### src/rtl/ultrasonic_ranger_pkg.sv
// Shared types and constants for the ultrasonic ranger: FSM state encoding
// and the width/saturation value of the distance bus.
package ranger_pkg;

    localparam int DIST_W = 5;
    localparam logic [DIST_W-1:0] DIST_MAX = 5'd31;

    // One extra bit so a count of 32 is representable and overrange is detectable.
    localparam int UNIT_W = DIST_W + 1;

    // Cycles from a change on the raw echo pin to its appearance on echo_s.
    localparam int SYNC_LAT = 2;

    typedef enum logic [2:0] {
        IDLE,
        TRIG,
        WAIT_ECHO,
        MEASURE,
        HOLDOFF
    } ranger_state_t;

endpackage

### src/rtl/ultrasonic_ranger_if.sv
// Sensor-side bundle: enable/echo in, trigger and distance result out.
// The slave modport is the ranger itself; master is whoever consumes it.
interface ultrasonic_ranger_if;
    import ranger_pkg::*;

    logic              enable;
    logic              echo;
    logic              trig;
    logic [DIST_W-1:0] distance;
    logic              valid;
    logic              timeout;

    modport master (
        output enable,
        output echo,
        input  trig,
        input  distance,
        input  valid,
        input  timeout
    );

    modport slave (
        input  enable,
        input  echo,
        output trig,
        output distance,
        output valid,
        output timeout
    );

endinterface

### src/rtl/ultrasonic_ranger_echo_sync.sv
// Two-flop synchronizer for an asynchronous level input, with single-cycle
// rise/fall pulses derived from the synchronized level.
module echo_sync (
    input  logic clk,
    input  logic rst,
    input  logic async_in,
    output logic sync_out,
    output logic rise,
    output logic fall
);

    logic meta_q, meta_d;
    logic sync_q, sync_d;
    logic prev_q, prev_d;

    always_comb begin
        meta_d = async_in;
        sync_d = meta_q;
        prev_d = sync_q;
    end

    always_ff @(posedge clk or posedge rst) begin
        if (rst) begin
            meta_q <= 1'b0;
            sync_q <= 1'b0;
            prev_q <= 1'b0;
        end else begin
            meta_q <= meta_d;
            sync_q <= sync_d;
            prev_q <= prev_d;
        end
    end

    assign sync_out = sync_q;
    assign rise     = sync_q & ~prev_q;
    assign fall     = ~sync_q & prev_q;

endmodule

### src/rtl/ultrasonic_ranger.sv
// Periodic ultrasonic ranging: fires a trigger, times the echo pulse and
// reports a saturated 5-bit distance with a one-cycle valid strobe.
module ultrasonic_ranger
    import ranger_pkg::*;
#(
    parameter int TRIG_CYCLES    = 10,
    parameter int TICKS_PER_UNIT = 58,
    parameter int WAIT_TIMEOUT   = 2000,
    parameter int MEAS_PERIOD    = 60000
) (
    input  logic                clk,
    input  logic                rst,
    ultrasonic_ranger_if.slave  bus
);

    // The wait window includes the synchronizer delay so an echo that rises
    // on the pin within WAIT_TIMEOUT cycles of trigger end is still caught.
    localparam int WAIT_WIN = WAIT_TIMEOUT + SYNC_LAT;
    localparam int CNT_MAX  = (TRIG_CYCLES > WAIT_WIN) ? TRIG_CYCLES : WAIT_WIN;
    localparam int CNT_W    = $clog2(CNT_MAX + 1);
    localparam int TICK_W   = $clog2(TICKS_PER_UNIT);
    localparam int PER_W    = $clog2(MEAS_PERIOD);

    localparam logic [CNT_W-1:0]  TRIG_LAST = CNT_W'(TRIG_CYCLES - 1);
    localparam logic [CNT_W-1:0]  WAIT_LAST = CNT_W'(WAIT_WIN - 1);
    localparam logic [TICK_W-1:0] TICK_LAST = TICK_W'(TICKS_PER_UNIT - 1);
    localparam logic [PER_W-1:0]  PER_LAST  = PER_W'(MEAS_PERIOD - 1);
    localparam logic [UNIT_W-1:0] UNIT_SAT  = {1'b0, DIST_MAX};

    logic echo_s, echo_rise, echo_fall;

    echo_sync u_echo_sync (
        .clk      (clk),
        .rst      (rst),
        .async_in (bus.echo),
        .sync_out (echo_s),
        .rise     (echo_rise),
        .fall     (echo_fall)
    );

    ranger_state_t     state_q, state_d;
    logic [CNT_W-1:0]  cnt_q, cnt_d;
    logic [TICK_W-1:0] tick_q, tick_d;
    logic [UNIT_W-1:0] unit_q, unit_d;
    logic [PER_W-1:0]  period_q, period_d;
    logic [DIST_W-1:0] distance_q, distance_d;
    logic              timeout_q, timeout_d;
    logic              valid_q, valid_d;
    logic [UNIT_W-1:0] unit_nxt;

    always_ff @(posedge clk or posedge rst) begin
        if (rst) begin
            state_q    <= IDLE;
            cnt_q      <= '0;
            tick_q     <= '0;
            unit_q     <= '0;
            period_q   <= '0;
            distance_q <= '0;
            timeout_q  <= 1'b0;
            valid_q    <= 1'b0;
        end else begin
            state_q    <= state_d;
            cnt_q      <= cnt_d;
            tick_q     <= tick_d;
            unit_q     <= unit_d;
            period_q   <= period_d;
            distance_q <= distance_d;
            timeout_q  <= timeout_d;
            valid_q    <= valid_d;
        end
    end

    always_comb begin
        state_d    = state_q;
        cnt_d      = cnt_q;
        tick_d     = tick_q;
        unit_d     = unit_q;
        distance_d = distance_q;
        timeout_d  = timeout_q;
        valid_d    = 1'b0;
        unit_nxt   = unit_q + 1'b1;
        // Saturate rather than wrap so a stuck echo still sees the period end.
        period_d   = (period_q == PER_LAST) ? period_q : period_q + 1'b1;

        case (state_q)
            IDLE: begin
                cnt_d = '0;
                if (bus.enable && !echo_s) state_d = TRIG;
            end

            TRIG: begin
                if (cnt_q == TRIG_LAST) begin
                    cnt_d   = '0;
                    state_d = WAIT_ECHO;
                end else begin
                    cnt_d = cnt_q + 1'b1;
                end
            end

            WAIT_ECHO: begin
                if (echo_rise) begin
                    tick_d  = TICK_W'(1);
                    unit_d  = '0;
                    state_d = MEASURE;
                end else if (cnt_q == WAIT_LAST) begin
                    distance_d = DIST_MAX;
                    timeout_d  = 1'b1;
                    valid_d    = 1'b1;
                    state_d    = HOLDOFF;
                end else begin
                    cnt_d = cnt_q + 1'b1;
                end
            end

            MEASURE: begin
                if (echo_fall) begin
                    distance_d = (unit_q > UNIT_SAT) ? DIST_MAX : unit_q[DIST_W-1:0];
                    timeout_d  = 1'b0;
                    valid_d    = 1'b1;
                    state_d    = HOLDOFF;
                end else if (echo_s) begin
                    if (tick_q == TICK_LAST) begin
                        tick_d = '0;
                        if (unit_nxt > UNIT_SAT) begin
                            distance_d = DIST_MAX;
                            timeout_d  = 1'b1;
                            valid_d    = 1'b1;
                            state_d    = HOLDOFF;
                        end else begin
                            unit_d = unit_nxt;
                        end
                    end else begin
                        tick_d = tick_q + 1'b1;
                    end
                end
            end

            HOLDOFF: begin
                cnt_d = '0;
                if (period_q == PER_LAST) begin
                    if (!bus.enable)  state_d = IDLE;
                    else if (!echo_s) state_d = TRIG;
                end
            end

            default: state_d = IDLE;
        endcase

        if (state_d == TRIG && state_q != TRIG) period_d = '0;
    end

    assign bus.trig     = (state_q == TRIG);
    assign bus.distance = distance_q;
    assign bus.valid    = valid_q;
    assign bus.timeout  = timeout_q;

endmodule

### src/flat_wrapper.sv
// flat-port wrapper written by rule: the top's interface ports become plain ports
module ultrasonic_ranger_flat import ranger_pkg::*;
#(
    parameter int TRIG_CYCLES    = 10,
    parameter int TICKS_PER_UNIT = 58,
    parameter int WAIT_TIMEOUT   = 2000,
    parameter int MEAS_PERIOD    = 60000
)
  (clk, rst, bus_enable, bus_echo, bus_trig, bus_distance, bus_valid, bus_timeout);
  ultrasonic_ranger_if bus_i ();
  input  logic clk;
  input  logic rst;
  input wire logic [$bits(bus_i.enable)-1:0] bus_enable;
  input wire logic [$bits(bus_i.echo)-1:0] bus_echo;
  output wire logic [$bits(bus_i.trig)-1:0] bus_trig;
  output wire logic [$bits(bus_i.distance)-1:0] bus_distance;
  output wire logic [$bits(bus_i.valid)-1:0] bus_valid;
  output wire logic [$bits(bus_i.timeout)-1:0] bus_timeout;
  assign bus_i.enable = bus_enable;
  assign bus_i.echo = bus_echo;
  assign bus_trig = bus_i.trig;
  assign bus_distance = bus_i.distance;
  assign bus_valid = bus_i.valid;
  assign bus_timeout = bus_i.timeout;
  ultrasonic_ranger #(.TRIG_CYCLES(TRIG_CYCLES), .TICKS_PER_UNIT(TICKS_PER_UNIT), .WAIT_TIMEOUT(WAIT_TIMEOUT), .MEAS_PERIOD(MEAS_PERIOD)) u_core (.clk(clk), .rst(rst), .bus(bus_i));
endmodule
### config.mk
export PLATFORM = ihp-sg13g2
export DESIGN_NAME = ultrasonic_ranger_flat
export DESIGN_NICKNAME = d
export VERILOG_FILES = /design/src/rtl/ultrasonic_ranger_pkg.sv /design/src/rtl/ultrasonic_ranger_if.sv /design/src/rtl/ultrasonic_ranger_echo_sync.sv /design/src/rtl/ultrasonic_ranger.sv /design/src/flat_wrapper.sv
export SDC_FILE = /design/constraint.sdc
export NUM_CORES = 1
export LEC_CHECK = 0
export BUFFER_PORTS_ARGS = -buffer_cell sg13g2_buf_2
export CELL_PAD_IN_SITES_DETAIL_PLACEMENT = 1
export CELL_PAD_IN_SITES_GLOBAL_PLACEMENT = 1
export CORE_MARGIN = 25
export CORE_UTILIZATION = 50
export DETAILED_ROUTE_END_ITERATION = 16
export GPL_ROUTABILITY_DRIVEN = 1
export MAX_ROUTING_LAYER = Metal4
export PLACE_DENSITY_LB_ADDON = 0.2
export SYNTH_ARGS = -nofsm -noshare
export SYNTH_HDL_FRONTEND = slang
export SYNTH_SLANG_ARGS = --single-unit
### constraint.sdc
create_clock -name clk -period 2.35 [get_ports clk]
set_input_delay 0.1175 -clock clk [delete_from_list [all_inputs] [get_ports clk]]
set_output_delay 0.1175 -clock clk [all_outputs]
set_load 0.05 [all_outputs]
### ihp-sg13g2_excerpts/config.mk
# Some lines of ihp-sg13g2/config.mk
# A value set with ?= is a default, which the design's own settings replace.
export DONT_USE_CELLS += \
sg13g2_lgcp_1 \
sg13g2_sighold \
sg13g2_slgcp_1 \
sg13g2_dfrbp_2
export IO_PLACER_V ?= Metal2
export IO_PLACER_H ?= Metal3
export MIN_ROUTING_LAYER    ?= Metal2
export MAX_ROUTING_LAYER    ?= Metal5
### ihp-sg13g2_excerpts/tech.lef
# Some lines of ihp-sg13g2/lef/sg13g2_tech.lef
LAYER Metal2
  TYPE ROUTING ;
  DIRECTION VERTICAL ;
  PITCH 0.48 ;
  WIDTH 0.20 ;
END Metal2
LAYER Metal3
  TYPE ROUTING ;
  DIRECTION HORIZONTAL ;
  PITCH 0.42 ;
  WIDTH 0.20 ;
END Metal3
LAYER Metal4
  TYPE ROUTING ;
  DIRECTION VERTICAL ;
  PITCH 0.48 ;
  WIDTH 0.20 ;
END Metal4
LAYER Metal5
  TYPE ROUTING ;
  DIRECTION HORIZONTAL ;
  PITCH 0.42 ;
  WIDTH 0.20 ;
END Metal5
# Some lines of ihp-sg13g2/lef/sg13g2_stdcell.lef
SITE CoreSite
  CLASS CORE ;
  SIZE 0.48 BY 3.78 ;
END CoreSite
### ihp-sg13g2_excerpts/setRC.tcl
# Some lines of ihp-sg13g2/setRC.tcl
# Resistance in kohm and capacitance in pF, per um of wire. Final timing uses extracted values instead.
set_layer_rc -layer Metal2 -resistance 2.53519E-03 -capacitance 1.69121E-04
set_layer_rc -layer Metal3 -resistance 1.54329E-03 -capacitance 1.82832E-04
set_layer_rc -layer Metal4 -resistance 6.31424E-04 -capacitance 1.66454E-04
set_layer_rc -layer Metal5 -resistance 6.84051E-04 -capacitance 8.57431E-05
set_wire_rc -signal -resistance 2.07259E-03 -capacitance 1.73072E-04
set_wire_rc -clock -resistance 2.48603E-03 -capacitance 1.44812E-04
### ihp-sg13g2_excerpts/cells.lib
/* Parts of the Liberty data used for synthesis and timing (excerpt, values as in the source).
   Cells: for some kinds of gate, the type with the most total area after synthesis (run 1). Some
   cells of the worst setup path after layout (run 1) are included. Delay tables are given for some
   arcs of that path, cut to the rows and columns near its slews and loads. Of an arc's conditions,
   only those that set its delay on the path are kept. Other cells, attributes and tables are
   omitted. */
/* ihp-sg13g2/lib/sg13g2_stdcell_typ_1p20V_25C.lib */
library (sg13g2_stdcell_typ_1p20V_25C) {
  delay_model : table_lookup;
  capacitive_load_unit (1,pf);
  leakage_power_unit : "1pW";
  time_unit : "1ns";
  voltage_unit : "1V";
  input_threshold_pct_fall : 50;
  input_threshold_pct_rise : 50;
  nom_temperature : 25;
  nom_voltage : 1.2;
  output_threshold_pct_fall : 50;
  output_threshold_pct_rise : 50;
  slew_lower_threshold_pct_fall : 20;
  slew_lower_threshold_pct_rise : 20;
  slew_upper_threshold_pct_fall : 80;
  slew_upper_threshold_pct_rise : 80;
  operating_conditions (sg13g2_stdcell_typ_1p20V_25C) {
    process : 1;
    temperature : 25;
    voltage : 1.2;
  }
  lu_table_template (TIMING_DELAY_7x7ds1) {
    variable_1 : input_net_transition;
    variable_2 : total_output_net_capacitance;
  }
  cell (sg13g2_a21oi_1) {
    area : 9.072;
    cell_leakage_power : 114.477;
    pin (Y) {
      direction : "output";
      function : "!((A1*A2)+B1)";
      max_capacitance : 0.3;
    }
    pin (A1) {
      direction : "input";
      capacitance : 0.00301392;
      rise_capacitance : 0.00298592;
      fall_capacitance : 0.00304192;
    }
    pin (A2) {
      direction : "input";
      capacitance : 0.00304949;
      rise_capacitance : 0.00309582;
      fall_capacitance : 0.00300316;
    }
    pin (B1) {
      direction : "input";
      capacitance : 0.00287829;
      rise_capacitance : 0.0029488;
      fall_capacitance : 0.00280779;
    }
  }
  cell (sg13g2_a22oi_1) {
    area : 10.8486;
    pin (Y) {
      direction : "output";
      function : "!((A1*A2)+(B1*B2))";
      max_capacitance : 0.3;
      timing () {
        related_pin : "A1";
        timing_sense : negative_unate;
        timing_type : combinational;
        when : "(A2 * B1)";
        cell_fall (TIMING_DELAY_7x7ds1) {
          index_1 ("0.0186, 0.0966, 0.174");
          index_2 ("0.001, 0.0234");
          values ( \
            "0.0444888, 0.13967", \
            "0.0760862, 0.181709", \
            "0.0964667, 0.219119" \
          );
        }
      }
    }
    pin (A1) {
      direction : "input";
      capacitance : 0.00310361;
      rise_capacitance : 0.00308057;
      fall_capacitance : 0.00312665;
    }
    pin (A2) {
      direction : "input";
      capacitance : 0.00309569;
      rise_capacitance : 0.00314706;
      fall_capacitance : 0.00304433;
    }
    pin (B1) {
      direction : "input";
      capacitance : 0.00303787;
      rise_capacitance : 0.00317505;
      fall_capacitance : 0.0029007;
    }
    pin (B2) {
      direction : "input";
      capacitance : 0.00301539;
      rise_capacitance : 0.00307879;
      fall_capacitance : 0.002952;
    }
  }
  cell (sg13g2_buf_1) {
    area : 7.2576;
    pin (X) {
      direction : "output";
      function : "A";
      max_capacitance : 0.3;
      timing () {
        related_pin : "A";
        timing_sense : positive_unate;
        timing_type : combinational;
        cell_rise (TIMING_DELAY_7x7ds1) {
          index_1 ("0.0186, 0.0966, 0.174");
          index_2 ("0.0234, 0.039");
          values ( \
            "0.115315, 0.158891", \
            "0.149228, 0.192875", \
            "0.170779, 0.214343" \
          );
        }
      }
    }
    pin (A) {
      direction : "input";
      capacitance : 0.00226339;
      rise_capacitance : 0.00229273;
      fall_capacitance : 0.00223405;
    }
  }
  cell (sg13g2_dfrbpq_1) {
    area : 48.9888;
    cell_leakage_power : 510.516;
    pin (Q) {
      direction : "output";
      function : "IQ";
      max_capacitance : 0.3;
      timing () {
        related_pin : "CLK";
        timing_sense : non_unate;
        timing_type : rising_edge;
        cell_rise (TIMING_DELAY_7x7ds1) {
          index_1 ("0.0186, 0.0966");
          index_2 ("0.001, 0.0234, 0.039");
          values ( \
            "0.156312, 0.221556, 0.264872", \
            "0.193883, 0.259702, 0.303134" \
          );
        }
      }
    }
    pin (CLK) {
      direction : "input";
      capacitance : 0.00276968;
      rise_capacitance : 0.00296935;
      fall_capacitance : 0.00253673;
    }
    pin (D) {
      direction : "input";
      capacitance : 0.00141962;
      rise_capacitance : 0.00140953;
      fall_capacitance : 0.00142972;
    }
    pin (RESET_B) {
      direction : "input";
      capacitance : 0.00508666;
      rise_capacitance : 0.00509659;
      fall_capacitance : 0.00507838;
    }
    ff (IQ,IQN) {
      clear : "RESET_B'";
      clocked_on : "CLK";
      next_state : "D";
    }
  }
  cell (sg13g2_inv_1) {
    area : 5.4432;
    cell_leakage_power : 63.0032;
    pin (Y) {
      direction : "output";
      function : "!(A)";
      max_capacitance : 0.3;
    }
    pin (A) {
      direction : "input";
      capacitance : 0.00286745;
      rise_capacitance : 0.0029192;
      fall_capacitance : 0.00281571;
    }
  }
  cell (sg13g2_nand4_1) {
    area : 10.8864;
    cell_leakage_power : 91.5718;
    pin (Y) {
      direction : "output";
      function : "!(A*B*C*D)";
      max_capacitance : 0.3;
      timing () {
        related_pin : "D";
        timing_sense : negative_unate;
        timing_type : combinational;
        cell_fall (TIMING_DELAY_7x7ds1) {
          index_1 ("0.0186, 0.0966");
          index_2 ("0.001, 0.0234, 0.039");
          values ( \
            "0.0829563, 0.26089, 0.383439", \
            "0.108794, 0.289985, 0.412895" \
          );
        }
      }
    }
    pin (A) {
      direction : "input";
      capacitance : 0.00287103;
      rise_capacitance : 0.00290247;
      fall_capacitance : 0.00283958;
    }
    pin (B) {
      direction : "input";
      capacitance : 0.00301034;
      rise_capacitance : 0.00310698;
      fall_capacitance : 0.00291369;
    }
    pin (C) {
      direction : "input";
      capacitance : 0.00302907;
      rise_capacitance : 0.00313842;
      fall_capacitance : 0.00291972;
    }
    pin (D) {
      direction : "input";
      capacitance : 0.00299934;
      rise_capacitance : 0.00312127;
      fall_capacitance : 0.00287742;
    }
  }
  cell (sg13g2_nor2_1) {
    area : 7.2576;
    cell_leakage_power : 82.9235;
    pin (Y) {
      direction : "output";
      function : "!(A+B)";
      max_capacitance : 0.3;
    }
    pin (A) {
      direction : "input";
      capacitance : 0.00304068;
      rise_capacitance : 0.00301218;
      fall_capacitance : 0.00306918;
    }
    pin (B) {
      direction : "input";
      capacitance : 0.00291906;
      rise_capacitance : 0.00299277;
      fall_capacitance : 0.00284534;
    }
  }
  cell (sg13g2_nor4_2) {
    area : 21.7728;
    pin (Y) {
      direction : "output";
      function : "!(A+B+C+D)";
      max_capacitance : 0.6;
      timing () {
        related_pin : "B";
        timing_sense : negative_unate;
        timing_type : combinational;
        cell_rise (TIMING_DELAY_7x7ds1) {
          index_1 ("0.174, 0.3294, 0.6408");
          index_2 ("0.001, 0.0468");
          values ( \
            "0.148284, 0.429142", \
            "0.171035, 0.469407", \
            "0.198486, 0.541047" \
          );
        }
      }
    }
    pin (A) {
      direction : "input";
      capacitance : 0.00575888;
      rise_capacitance : 0.00569235;
      fall_capacitance : 0.0058254;
    }
    pin (B) {
      direction : "input";
      capacitance : 0.00571716;
      rise_capacitance : 0.00569981;
      fall_capacitance : 0.0057345;
    }
    pin (C) {
      direction : "input";
      capacitance : 0.00567206;
      rise_capacitance : 0.00570015;
      fall_capacitance : 0.00564397;
    }
    pin (D) {
      direction : "input";
      capacitance : 0.00553397;
      rise_capacitance : 0.00571868;
      fall_capacitance : 0.00534926;
    }
  }
}
# The excerpt's cells in the synthesized netlist (run 1)
[synth_cell_usage]
columns = ["cell_type", "count", "total_area_um2"]
rows = [
  ["dfrbpq_1", 52, 2547.4],
  ["a21oi_1", 23, 208.7],
  ["nand4_1", 16, 174.2],
  ["nor2_1", 23, 166.9],
  ["inv_1", 27, 147.0],
  ["a22oi_1", 13, 141.0],
  ["nor4_2", 2, 43.5],
  ["buf_1", 2, 14.5],
  ["other types (25)", 143, 1571.3],
  ["all cells", 301, 5014.5],
]

# Cell delays on the worst setup path of the routed design (run 1)
# Loads are pin plus wire capacitance. Wire resistance can move a delay away from a plain table lookup.
[layout_launch]
path_type = "flip-flop to flip-flop"
launch_clock_arrival_ns = 0.2329
[layout_arcs]
columns = ["cell_type", "pins", "edge_in_out", "input_wire_delay_ns", "in_slew_ns", "load_cap_pF", "cell_delay_ns"]
rows = [
  ["dfrbpq_1", "CLK to Q", "rise to rise", 0.0000, 0.0506, 0.0187, 0.2234],
  ["and2_1", "A to X", "rise to rise", 0.0002, 0.0837, 0.0054, 0.1068],
  ["nand4_1", "D to Y", "rise to fall", 0.0001, 0.0364, 0.0135, 0.1885],
  ["nor4_2", "B to Y", "fall to rise", 0.0002, 0.1809, 0.0210, 0.2724],
  ["a21o_1", "A2 to X", "rise to rise", 0.0004, 0.2339, 0.0185, 0.2132],
  ["buf_1", "A to X", "rise to rise", 0.0001, 0.0889, 0.0351, 0.1782],
  ["buf_1", "A to X", "rise to rise", 0.0002, 0.1486, 0.0236, 0.1640],
  ["a22oi_1", "A1 to Y", "rise to fall", 0.0003, 0.1028, 0.0043, 0.0935],
]
[layout_path_end]
arrival_ns = 1.6745
t_required_ns = 2.4622
setup_slack_ns = 0.7878

==> qor.yml, run 1 <==
fin_tns_setup_ns: 0
postSynthCellCount: 301
fin_area_um2: 5240
ant_nets: 0
fp.dieW_um: 150.2
globalRoute.totalOverflow: 0
grt_usage_pct: 7.713
grt_max_degree: 9
coreArea_um2: 9765
die_area_um2: 22550
fin_crit_sh_pct: 66.48
rsz0062_at_grt: "no"
path_cells: "and2_1, nand4_1, nor4_2, a21o_1, buf_1, buf_1, a22oi_1"
die_h_um: 150.2
grt_pass1_wl_um: 14310
cts.clk_slew.worst_paths_ns: 0.05
outcome: "finished clean"
whs_endpoint: "u_core.state_q[2]"
maxCapViolations: 0
path_class: "reg -> reg"
timing.hold.worst.start: "bus_enable"
r2r_slack_ns: 0.79
slew_violations: 0
setup_viol: 0
clk_latency_ns: 0.23
io-pin-count: 12
fin_skew_ns: 0.004551
htree_num_levels: 3
min_path_type: "in -> reg"
n_antenna_cell: 0
worst_pin_slew_ns: 0.3514
grt_pass1_vias: 2390
io_buffer_count: 11
crit_path_max_incr_delay_ns: 0.27
ys_warn_count: 1
seq_area_frac_synth_pct: 50.80
dr_total_vias: 2222
drtIter0Drc: 153
reg2reg_depth: 7
syn_area_um2: 5015
synth_flop_cell: "dfrbpq_1"
tapCellCount: 0
vias_per_cell: 6.693
yosysUniqueCellTypes: 33
rows: 26
irDropWorstVdd_mv: 3.664
slowest_stage: "nor4_2"
power_density_nw_per_um2: 488.5
cts_root_buf: "buf_4"
hpwl_um: 6324
hold_viol_final: 0
register_area_um2: 2547
gp_congestion: 0.5891
drc_errors: 0
cp-startpoint: "u_core.period_q[13]"
cp_common_cell: "buf_1"
endpoint_kind: "flop"
antenna_found_initial: 0
cts_buffers: 9
syn2layout_area_growth_pct: 4.486
r2r-start: "u_core.period_q[13]"
multi_input_area_um2: 2146
leakagePower_nw: 275.8
synth_seq_cells: 52
final_nets: 334
worstSetupStartpointType: "flop"
syn_nets: 305
wl_per_cell_um: 25.28
min_path_cells: 4
final_core_util_pct: 53.66
syn_area_per_cell_um2: 16.66
drt-total-wl_um: 8394
relSlewSlack_pct: 85.99
clock.fmax_mhz: 640.1
fanout_violations: 0
clockBufferDepth: 2
cts.sinks: 52
floorplan.initialDensity_pct: 51.36
critPathMaxFanout: 8
cp.arrival_ns: 1.67
dpl_cell_area_um2: 5071
crit_required_ns: 2.46
cts_tree: "done"
fin_crit_ns: 1.562
r2r_end: "u_core.period_q[14]"
dr.pass1.iters: 5
drive_gt1_share_pct: 7.530
fill_cells: 649
-- metrics by stage --
step                worst slack [ns]  power, W  cells  hold slack (ns)
floorplan                      1.114  0.002097    301           0.1497
global placement              0.8602  0.002226    318           0.1847
detailed placement            0.7758  0.002240    318           0.1848
CTS                           0.7600  0.002579    332           0.1781
global route                  0.6119  0.002708    332           0.1827
finish                        0.7878  0.002559    332           0.1764
-- report_power, final --
group	internal, W	switching (W)
Sequential	0.00145	0.000107
Clock	0.000146	0.000191
Combinational	0.000230	0.000437
Total	0.00182	0.000735
-- how the worst max path moves through the flow --
stage                                         to  cells after the start
after floorplan           u_core.bus.distance[0]                      1
after global placement       u_core.period_q[12]                      7
after detailed placement     u_core.period_q[14]                      7
after CTS                    u_core.period_q[14]                      7
after global routing         u_core.period_q[14]                      7
final                        u_core.period_q[14]                      7
-- flip-flops by register name, summed over array words and instances, names as in the netlist --
name,cells
u_core.period_q,16
u_core.cnt_q,11
u_core.tick_q,6
u_core.unit_q,6
u_core.bus.distance,5
u_core.state_q,3
u_core.bus.timeout,1
u_core.bus.valid,1
u_core.u_echo_sync.meta_q,1
u_core.u_echo_sync.prev_q,1
u_core.u_echo_sync.sync_out,1
-- kinds of logic (layout without fill, tap and decap cells) --
| kind of cell | Yosys count | after routing | share of synthesized area, % |
|---|---|---|---|
| AOI/OAI and AO/OA | 63 | 63 | 12.84 |
| xor gates and xnor gates | 15 | 15 | 4.342 |
| buffers and inverters | 39 | 70 | 6.404 |
| DFF | 52 | 52 | 50.80 |
| muxes | 3 | 3 | 1.085 |
| and+or+nand+nor | 129 | 129 | 24.53 |
-- cells in the mapped netlist, drive strengths merged, types with 6 or more instances --
master  count  share of area [%]
nor2b      10                1.9
buf        12                3.5
a22oi      13                2.8
dfrbpq     52                 51
nand3      13                2.4
o21ai      16                2.9
or3        10                2.6
nand2b      8                1.4
nand2      20                2.9
inv        27                2.9
xor2       10                2.9
a21o        6                1.5
a21oi      23                4.2
nor2       23                3.3
and2        9                1.6
nand4      16                3.5
nor4        6                1.7
-- critical path, delay by kind of cell (launching register included) --
| kind | cells | cell delay [ns] |
|---|---|---|
| AOI/OAI and AO/OA | 2 | 0.30 |
| buffers and inverters | 2 | 0.34 |
| and+or+nand+nor | 3 | 0.57 |
| DFF | 1 | 0.22 |
-- layer usage --
metal | vias to the layer above | routed length, um | track usage, %
Metal1 | 1159 | - | -
Metal2 | 1031 | 4671 | 15.01
Metal3 | 32 | 3517 | 8.030
Metal4 | 0 | 204 | 0
Metal5 | - | 0 | -
-- placed cells by master (no fill, tap or decap), types with 5 or more instances in the layout --
master	count
o21ai_1	16
a22oi_1	13
nor2_1	23
xnor2_1	5
or3_1	9
buf_4	9
a21oi_1	23
buf_2	11
buf_1	18
a221oi_1	5
a21o_1	6
xor2_1	10
nand4_1	16
dfrbpq_1	52
nand2b_1	8
and2_1	9
inv_1	31
nand2_1	20
nor3_1	5
nand3_1	13
nor2b_1	9
-- final cells by class --
class / count / area share, %
Multi-Input combinational cell: 210 / 40.96
Clock inverter: 4 / 0.4155
Timing Repair Buffer: 30 / 4.709
Sequential cell: 52 / 48.61
Inverter: 27 / 2.805
Clock buffer: 9 / 2.493
-- timing repair --
item,CTS,global route
hold buffers,1,0
endpoints found under the hold margin,1,0
resized for setup,0,0
setup buffers,0,0
(Power assumes the default switching activity.)
==> run 2, diff against run 1 <==
Settings changed: ABC_AREA set to 1, CORE_UTILIZATION 50 to 48.
Clock period 2.35 ns to 1.45 ns, I/O delays scaled along.
==> qor.yml, run 2 <==
outcome: "finished clean"
ys_top_cells_by_area: "dfrbpq_1 (53%), nor2_1 (6.7%), nand2_1 (6.2%), inv_1 (6.1%), nand3_1 (5.1%)"
top_regs: "u_core.period_q: 16 flops, u_core.cnt_q: 11 flops"
fanout_violations: 0  # unchanged
largest_reg_flops: 16  # unchanged
r2r-start: "u_core.unit_q[0]"
multi_input_area_um2: 1903  # -11%
leakagePower_nw: 266.8  # -3.3%
r2r_end: "u_core.period_q[9]"
maxCapViolations: 0  # unchanged
wl_per_cell_um: 21.53  # -15%
p_int_w: 0.002912  # +60%
min_path_type: "in -> reg"
layout_setup_ws_ns: 0.1428  # -0.6450 ns
reg2reg_depth: 12  # +5
grt_pass1_vias: 2272  # -4.9%
die_h_um: 149.9  # -0.19%
syn_area_um2: 4786  # -4.6%
fin_skew_ns: 0.005307  # +0.0007566 ns
critPathMaxFanout: 8  # unchanged
cts_root_buf: "buf_4"
drtIter0Drc: 109  # -29%
yosysUniqueCellTypes: 23  # -30%
final_nets: 369  # +10%
power_density_nw_per_um2: 777.9  # +59%
relSlewSlack_pct: 89.35  # +3.4 points
clockBufferDepth: 2  # unchanged
path_class: "reg -> reg"
worst_pin_slew_ns: 0.2671  # -0.08429 ns
drc_errors: 0  # unchanged
path_cells: "nand2_1, inv_1, nand3_1, xnor2_1, nand2_1, nand2_1, nand2_1, nor2_1, nand2_2, inv_2, buf_8, nor2_1"
dpl_worst_slack_ns: 0.06128  # -0.7146 ns
grt_max_degree: 9  # unchanged
slowest_stage: "dfrbpq_2"
fin_crit_ns: 1.307  # -0.2550 ns
synth_flop_cell: "dfrbpq_1"
cts.clk_slew.worst_paths_ns: 0.05  # about the same
cts.sinks: 52  # unchanged
vias_per_cell: 5.766  # -14%
tapCellCount: 0  # unchanged
fp.dieW_um: 149.9  # -0.19%
irDropWorstVdd_mv: 7.545  # +110%
hpwl_um: 6233  # -1.4%
worstSetupStartpointType: "flop"
synth_top_cell_by_area: "dfrbpq_1"
crit_end: "u_core.period_q[9]"
coreArea_um2: 9765  # unchanged
fin_crit_sh_pct: 90.15  # +24 points
power_frac_comb_pct: 28.0  # +1.9 points
dr.pass1.iters: 4  # -1
grt_usage_pct: 7.337  # -0.38 points
r2r_slack_ns: 0.14  # -0.65 ns
floorplan.initialDensity_pct: 49.02  # -2.3 points
final_core_util_pct: 53.77  # +0.11 points
grt_pass1_wl_um: 13560  # -5.2%
ys_warn_count: 1  # unchanged
clk_latency_ns: 0.24  # about the same
fill_cells: 669  # +3.1%
largest-register: "u_core.period_q"
postSynthCellCount: 319  # +6.0%
cts_buffers: 9  # unchanged
swShare_pct: 28.71  # about the same
rows: 26  # unchanged
p_sw_w: 0.001173  # +60%
p_total_w: 0.004085  # +60%
antenna_found_initial: 0  # unchanged
endpoint_kind: "flop"
cp.arrival_ns: 1.43  # -0.24 ns
syn_nets: 323  # +5.9%
seqPwrFrac_pct: 58.6  # -2.1 points
syn2layout_area_growth_pct: 9.704
drive_gt1_share_pct: 11.72  # +4.2 points
mostFrequentLayoutCells: "inv_1 (58), dfrbpq_1 (50), nor2_1 (43), nand2_1 (41), nand3_1 (27)"
gp_congestion: 0.5690  # -3.4%
crit_path_max_incr_delay_ns: 0.22  # -0.05 ns
setup_viol: 0  # unchanged
clock.fmax_mhz: 765.0  # +20%
yosys.area.top_type_share_pct: 53.22  # +2.4 points
n_antenna_cell: 0  # unchanged
hold_viol_final: 0  # unchanged
io_buffer_count: 11  # unchanged
htree_num_levels: 3  # unchanged
dr_total_vias: 2116  # -4.8%
synth_seq_cells: 52  # unchanged
die_area_um2: 22460  # -0.39%
slew_violations: 0  # unchanged
crit_required_ns: 1.57  # -0.89 ns
cts_tree: "done"
cp_common_cell: "nand2_1"
seq_area_frac_synth_pct: 53.22  # +2.4 points
final_common_cell: "inv_1"
syn_area_per_cell_um2: 15.00  # -9.9%
synthTopCellsByCount: "inv_1 (54), dfrbpq_1 (52), nor2_1 (44), nand2_1 (41), nand3_1 (27)"
p_clk_share_pct: 13.4  # +0.2 points
register_area_um2: 2551  # +0.14%
drt-total-wl_um: 7903  # -5.8%
cp-startpoint: "u_core.unit_q[0]"
ant_nets: 0  # unchanged
io-pin-count: 12  # unchanged
yosysMostFrequentCell: "inv_1"
globalRoute.totalOverflow: 0  # unchanged
==> run 2: changes by cell type after synthesis, sizes merged, moves of 11 or more <==
| cell | delta |
|---|---|
| nor3 | +13 |
| nand3 | +14 |
| a22oi | -12 |
| nor2 | +23 |
| inv | +30 |
| nand4 | -11 |
| nand2 | +24 |
==> run 2: cells by family after synthesis <==
group           Yosys count  synth area share [%]
compound gates           42                 8.074
xor+xnor                 18                 5.459
buf+inv                  60                 7.468
flops                    52                 53.22
simple gates            147                 25.78
==> run 2: through the flow <==
stage                     hold WS, ns  instances  area, um2  setup TNS (ns)
after floorplan                0.1047        319       4786               0
after global placement         0.1642        351       5022               0
after detailed placement       0.1642        351       5022               0
after CTS                     0.07173        365       5191               0
after global routing           0.1274        367       5251       -0.006611
final                          0.1253        367       5251               0
==> run 2: layer usage <==
metal   part of all wire, %  routed length [um]  global-route usage [%]
Metal2                   58                4552                   14.26
Metal3                   42                3280                   7.656
Metal4                 0.90                  71                       0
Metal5                    0                   0                       -
==> run 2: worst max-delay path, delay by kind of cell, from the launching register on <==
| kind | cells | cell delay, ns |
|---|---|---|
| flops | 1 | 0.22 |
| xor+xnor | 1 | 0.12 |
| buf+inv | 3 | 0.25 |
| simple gates | 8 | 0.60 |
==> run 2: repair_timing <==
item,4_1_cts,5_1_grt
resized for setup,0,11
endpoints found under the hold margin,1,0
hold buffers,1,0
setup endpoints to repair,0,25
setup buffers,0,2
==> run 2: layout make-up <==
| type | count | share of cell area [%] |
|---|---|---|
| Clock inverter | 4 | 0.4147 |
| Sequential cell | 52 | 48.58 |
| Clock buffer | 9 | 2.488 |
| Inverter | 57 | 6.012 |
| Timing Repair Buffer | 38 | 6.254 |
| Multi-Input combinational cell | 207 | 36.25 |
==> run 2: power groups by stage <==
stage	clock network [W]	logic [W]	registers, W
after floorplan	0	0.000677	0.00256
after global placement	0	0.00108	0.00241
after detailed placement	0	0.00110	0.00242
after CTS	0.000570	0.00111	0.00239
after global routing	0.000620	0.00128	0.00241
final	0.000546	0.00114	0.00240
==> run 2: how the worst min path moves through the flow <==
stage | start | to | slack [ns] | cells after the start
6_report | bus_enable | u_core.state_q[2] | 0.13 | 3
3_5_place_dp | bus_echo | u_core.u_echo_sync.meta_q | 0.16 | 1
4_1_cts | bus_enable | u_core.state_q[0] | 0.07 | 3
3_3_place_gp | bus_echo | u_core.u_echo_sync.meta_q | 0.16 | 1
2_1_floorplan | bus_echo | u_core.u_echo_sync.meta_q | 0.10 | 0
5_1_grt | bus_enable | u_core.state_q[0] | 0.13 | 4
==> run 3, diff against run 2 <==
Settings changed: CORE_UTILIZATION 48 to 43, RECOVER_POWER set to 100.
Clock period 1.45 ns to 1.17 ns, I/O delays scaled along.
==> qor.yml, run 3 (synthesis results as in run 2) <==
grt_usage_pct: 8.166  # +0.83 points
coreArea_um2: 10680  # +9.4%
largest_reg_flops: 16  # unchanged
cts.sinks: 52  # unchanged
dr_total_vias: 2617  # +24%
cts.clk_slew.worst_paths_ns: 0.05  # about the same
fin_tns_setup_ns: -0.6966  # -0.6966 ns
maxCapViolations: 0  # unchanged
cp.arrival_ns: 1.36  # -0.07 ns
dr.pass1.iters: 4  # unchanged
top_regs: "u_core.period_q: 16 flops, u_core.cnt_q: 11 flops"
top_usage_layer: "Metal2"
drt-total-wl_um: 10670  # +35%
use_metal3_pct: 7.797  # +0.14 points
die_h_um: 155.5  # +3.8%
io-pin-count: 12  # unchanged
fin_crit_ns: 1.233  # -0.07401 ns
rows: 27  # +3.8%
slew_violations: 0  # unchanged
ant_nets: 0  # unchanged
irDropWorstVdd_mv: 9.405  # +25%
clockBufferDepth: 2  # unchanged
grt_util_metal4_pct: 0.1140  # +0.11 points
critPathMaxFanout: 3  # -5
grt_use_metal2_pct: 16.70  # +2.4 points
min_path_type: "in -> reg"
grt_pass1_wl_um: 16240  # +20%
violations: "negative setup slack"
rsz0062_at_grt: "yes"
cts_buffers: 9  # unchanged
endpoint_kind: "flop"
globalRoute.totalOverflow: 0  # unchanged
power_density_nw_per_um2: 904.1  # +16%
die_area_um2: 24180  # +7.7%
tapCellCount: 0  # unchanged
mostFrequentLayoutCells: "buf_1 (124), inv_1 (41), dfrbpq_1 (35), nor2_2 (32), nand3_1 (27)"
syn2layout_area_growth_pct: 36.58
fin_crit_sh_pct: 105.4  # +15 points
relSlewSlack_pct: 90.43  # +1.1 points
leakagePower_nw: 237.9  # -11%
drive_gt1_share_pct: 30.53  # +19 points
floorplan.initialDensity_pct: 44.82  # -4.2 points
r2r_end: "u_core.tick_q[5]"
worst_pin_slew_ns: 0.2399  # -0.02721 ns
grt_pass1_vias: 2667  # +17%
vias_per_cell: 5.509  # -4.4%
io_buffer_count: 11  # unchanged
path_class: "reg -> reg"
cts_root_buf: "buf_4"
final_nets: 474  # +28%
reg2reg_depth: 13  # +1
crit_required_ns: 1.29  # -0.28 ns
place_inst: 407  # +16%
fanout_violations: 0  # unchanged
fp.dieW_um: 155.5  # +3.8%
outcome: "finished, violations left"
setup_viol: 28  # +28
worstSetupStartpointType: "flop"
hold_viol_final: 0  # unchanged
cts_tree: "done"
clock.fmax_mhz: 810.9  # +6.0%
r2r-start: "u_core.tick_q[4]"
instances_no_fill: 475  # +29%
layout_setup_ws_ns: -0.06323  # -0.2060 ns
final_common_cell: "buf_1"
timing.hold.worst.start: "bus_enable"
antenna_found_initial: 0  # unchanged
grt_max_degree: 9  # unchanged
wl_per_cell_um: 22.47  # +4.3%
drc_errors: 0  # unchanged
min_path_cells: 3  # unchanged
drtIter0Drc: 169  # +55%
largest-register: "u_core.period_q"
gp_congestion: 0.5861  # +3.0%
clk_latency_ns: 0.24  # about the same
hpwl_um: 6890  # +11%
r2r_slack_ns: -0.06  # -0.21 ns
n_antenna_cell: 0  # unchanged
p_total_w: 0.005911  # +45%
whs_endpoint: "u_core.state_q[2]"
htree_num_levels: 3  # unchanged
fin_skew_ns: 0.008118  # +0.002810 ns
-- run 3: metal layers --
metal / wire [um] / vias to the layer above
Metal5: 0 / -
Metal4: 218 / 0
Metal3: 3972 / 45
Metal2: 6482 / 1195
Metal1: - / 1377
-- run 3: area by class of cell --
cell class / count / area, um2
clock inverters: 4 / 21.77
clock buffers: 12 / 152.4
multi-input cells: 207 / 2197
repair buffers: 143 / 1223
inverters: 57 / 364.7
fillers: 756 / 4142
flip-flops and latches: 52 / 2578
-- run 3: worst max path at each step --
stage	end	slack [ns]	startpoint
final	u_core.tick_q[5]	-0.06	u_core.tick_q[4]
after global routing	u_core.period_q[15]	-0.18	u_core.period_q[2]
after CTS	u_core.period_q[15]	-0.04	u_core.period_q[0]
after detailed placement	u_core.period_q[15]	-0.08	u_core.period_q[1]
after global placement	u_core.period_q[15]	-0.02	u_core.period_q[1]
after floorplan	u_core.cnt_q[1]	-0.07	u_core.state_q[0]
-- run 3: power by group --
group	switching, W	internal (W)
logic	0.00128	0.000909
clock network	0.000417	0.000323
registers	0.000125	0.00286
-- run 3: repair_timing --
action	4_1_cts	5_1_grt
setup buffers	33	24
hold endpoints to repair	1	0
gates resized for setup	35	88
hold buffers	1	0
pin swaps	10	25
setup endpoints to repair	36	47
-- run 3: metrics by stage --
stage	util [%]	hold slack, ns	setup slack (ns)	area [um2]
6_report	61.21	0.08544	-0.06323	6537
5_1_grt	61.21	0.06837	-0.1784	6537
4_1_cts	56.97	0.05346	-0.04042	6084
3_5_place_dp	51.58	0.1584	-0.07525	5509
3_3_place_gp	51.58	0.1573	-0.02187	5509
2_1_floorplan	-	0.09073	-0.06992	4824
-- run 3: worst max-delay path, stage by stage (launching register included) --
cell and delay (ns):
dfrbpq_2 0.21, inv_4 0.03, nor2_2 0.05, nand4_1 0.16, buf_1 0.11, buf_1 0.06, buf_1 0.07, buf_1 0.06
buf_1 0.06, buf_1 0.06, buf_1 0.07, buf_1 0.07, nand3_1 0.04, a22oi_1 0.06
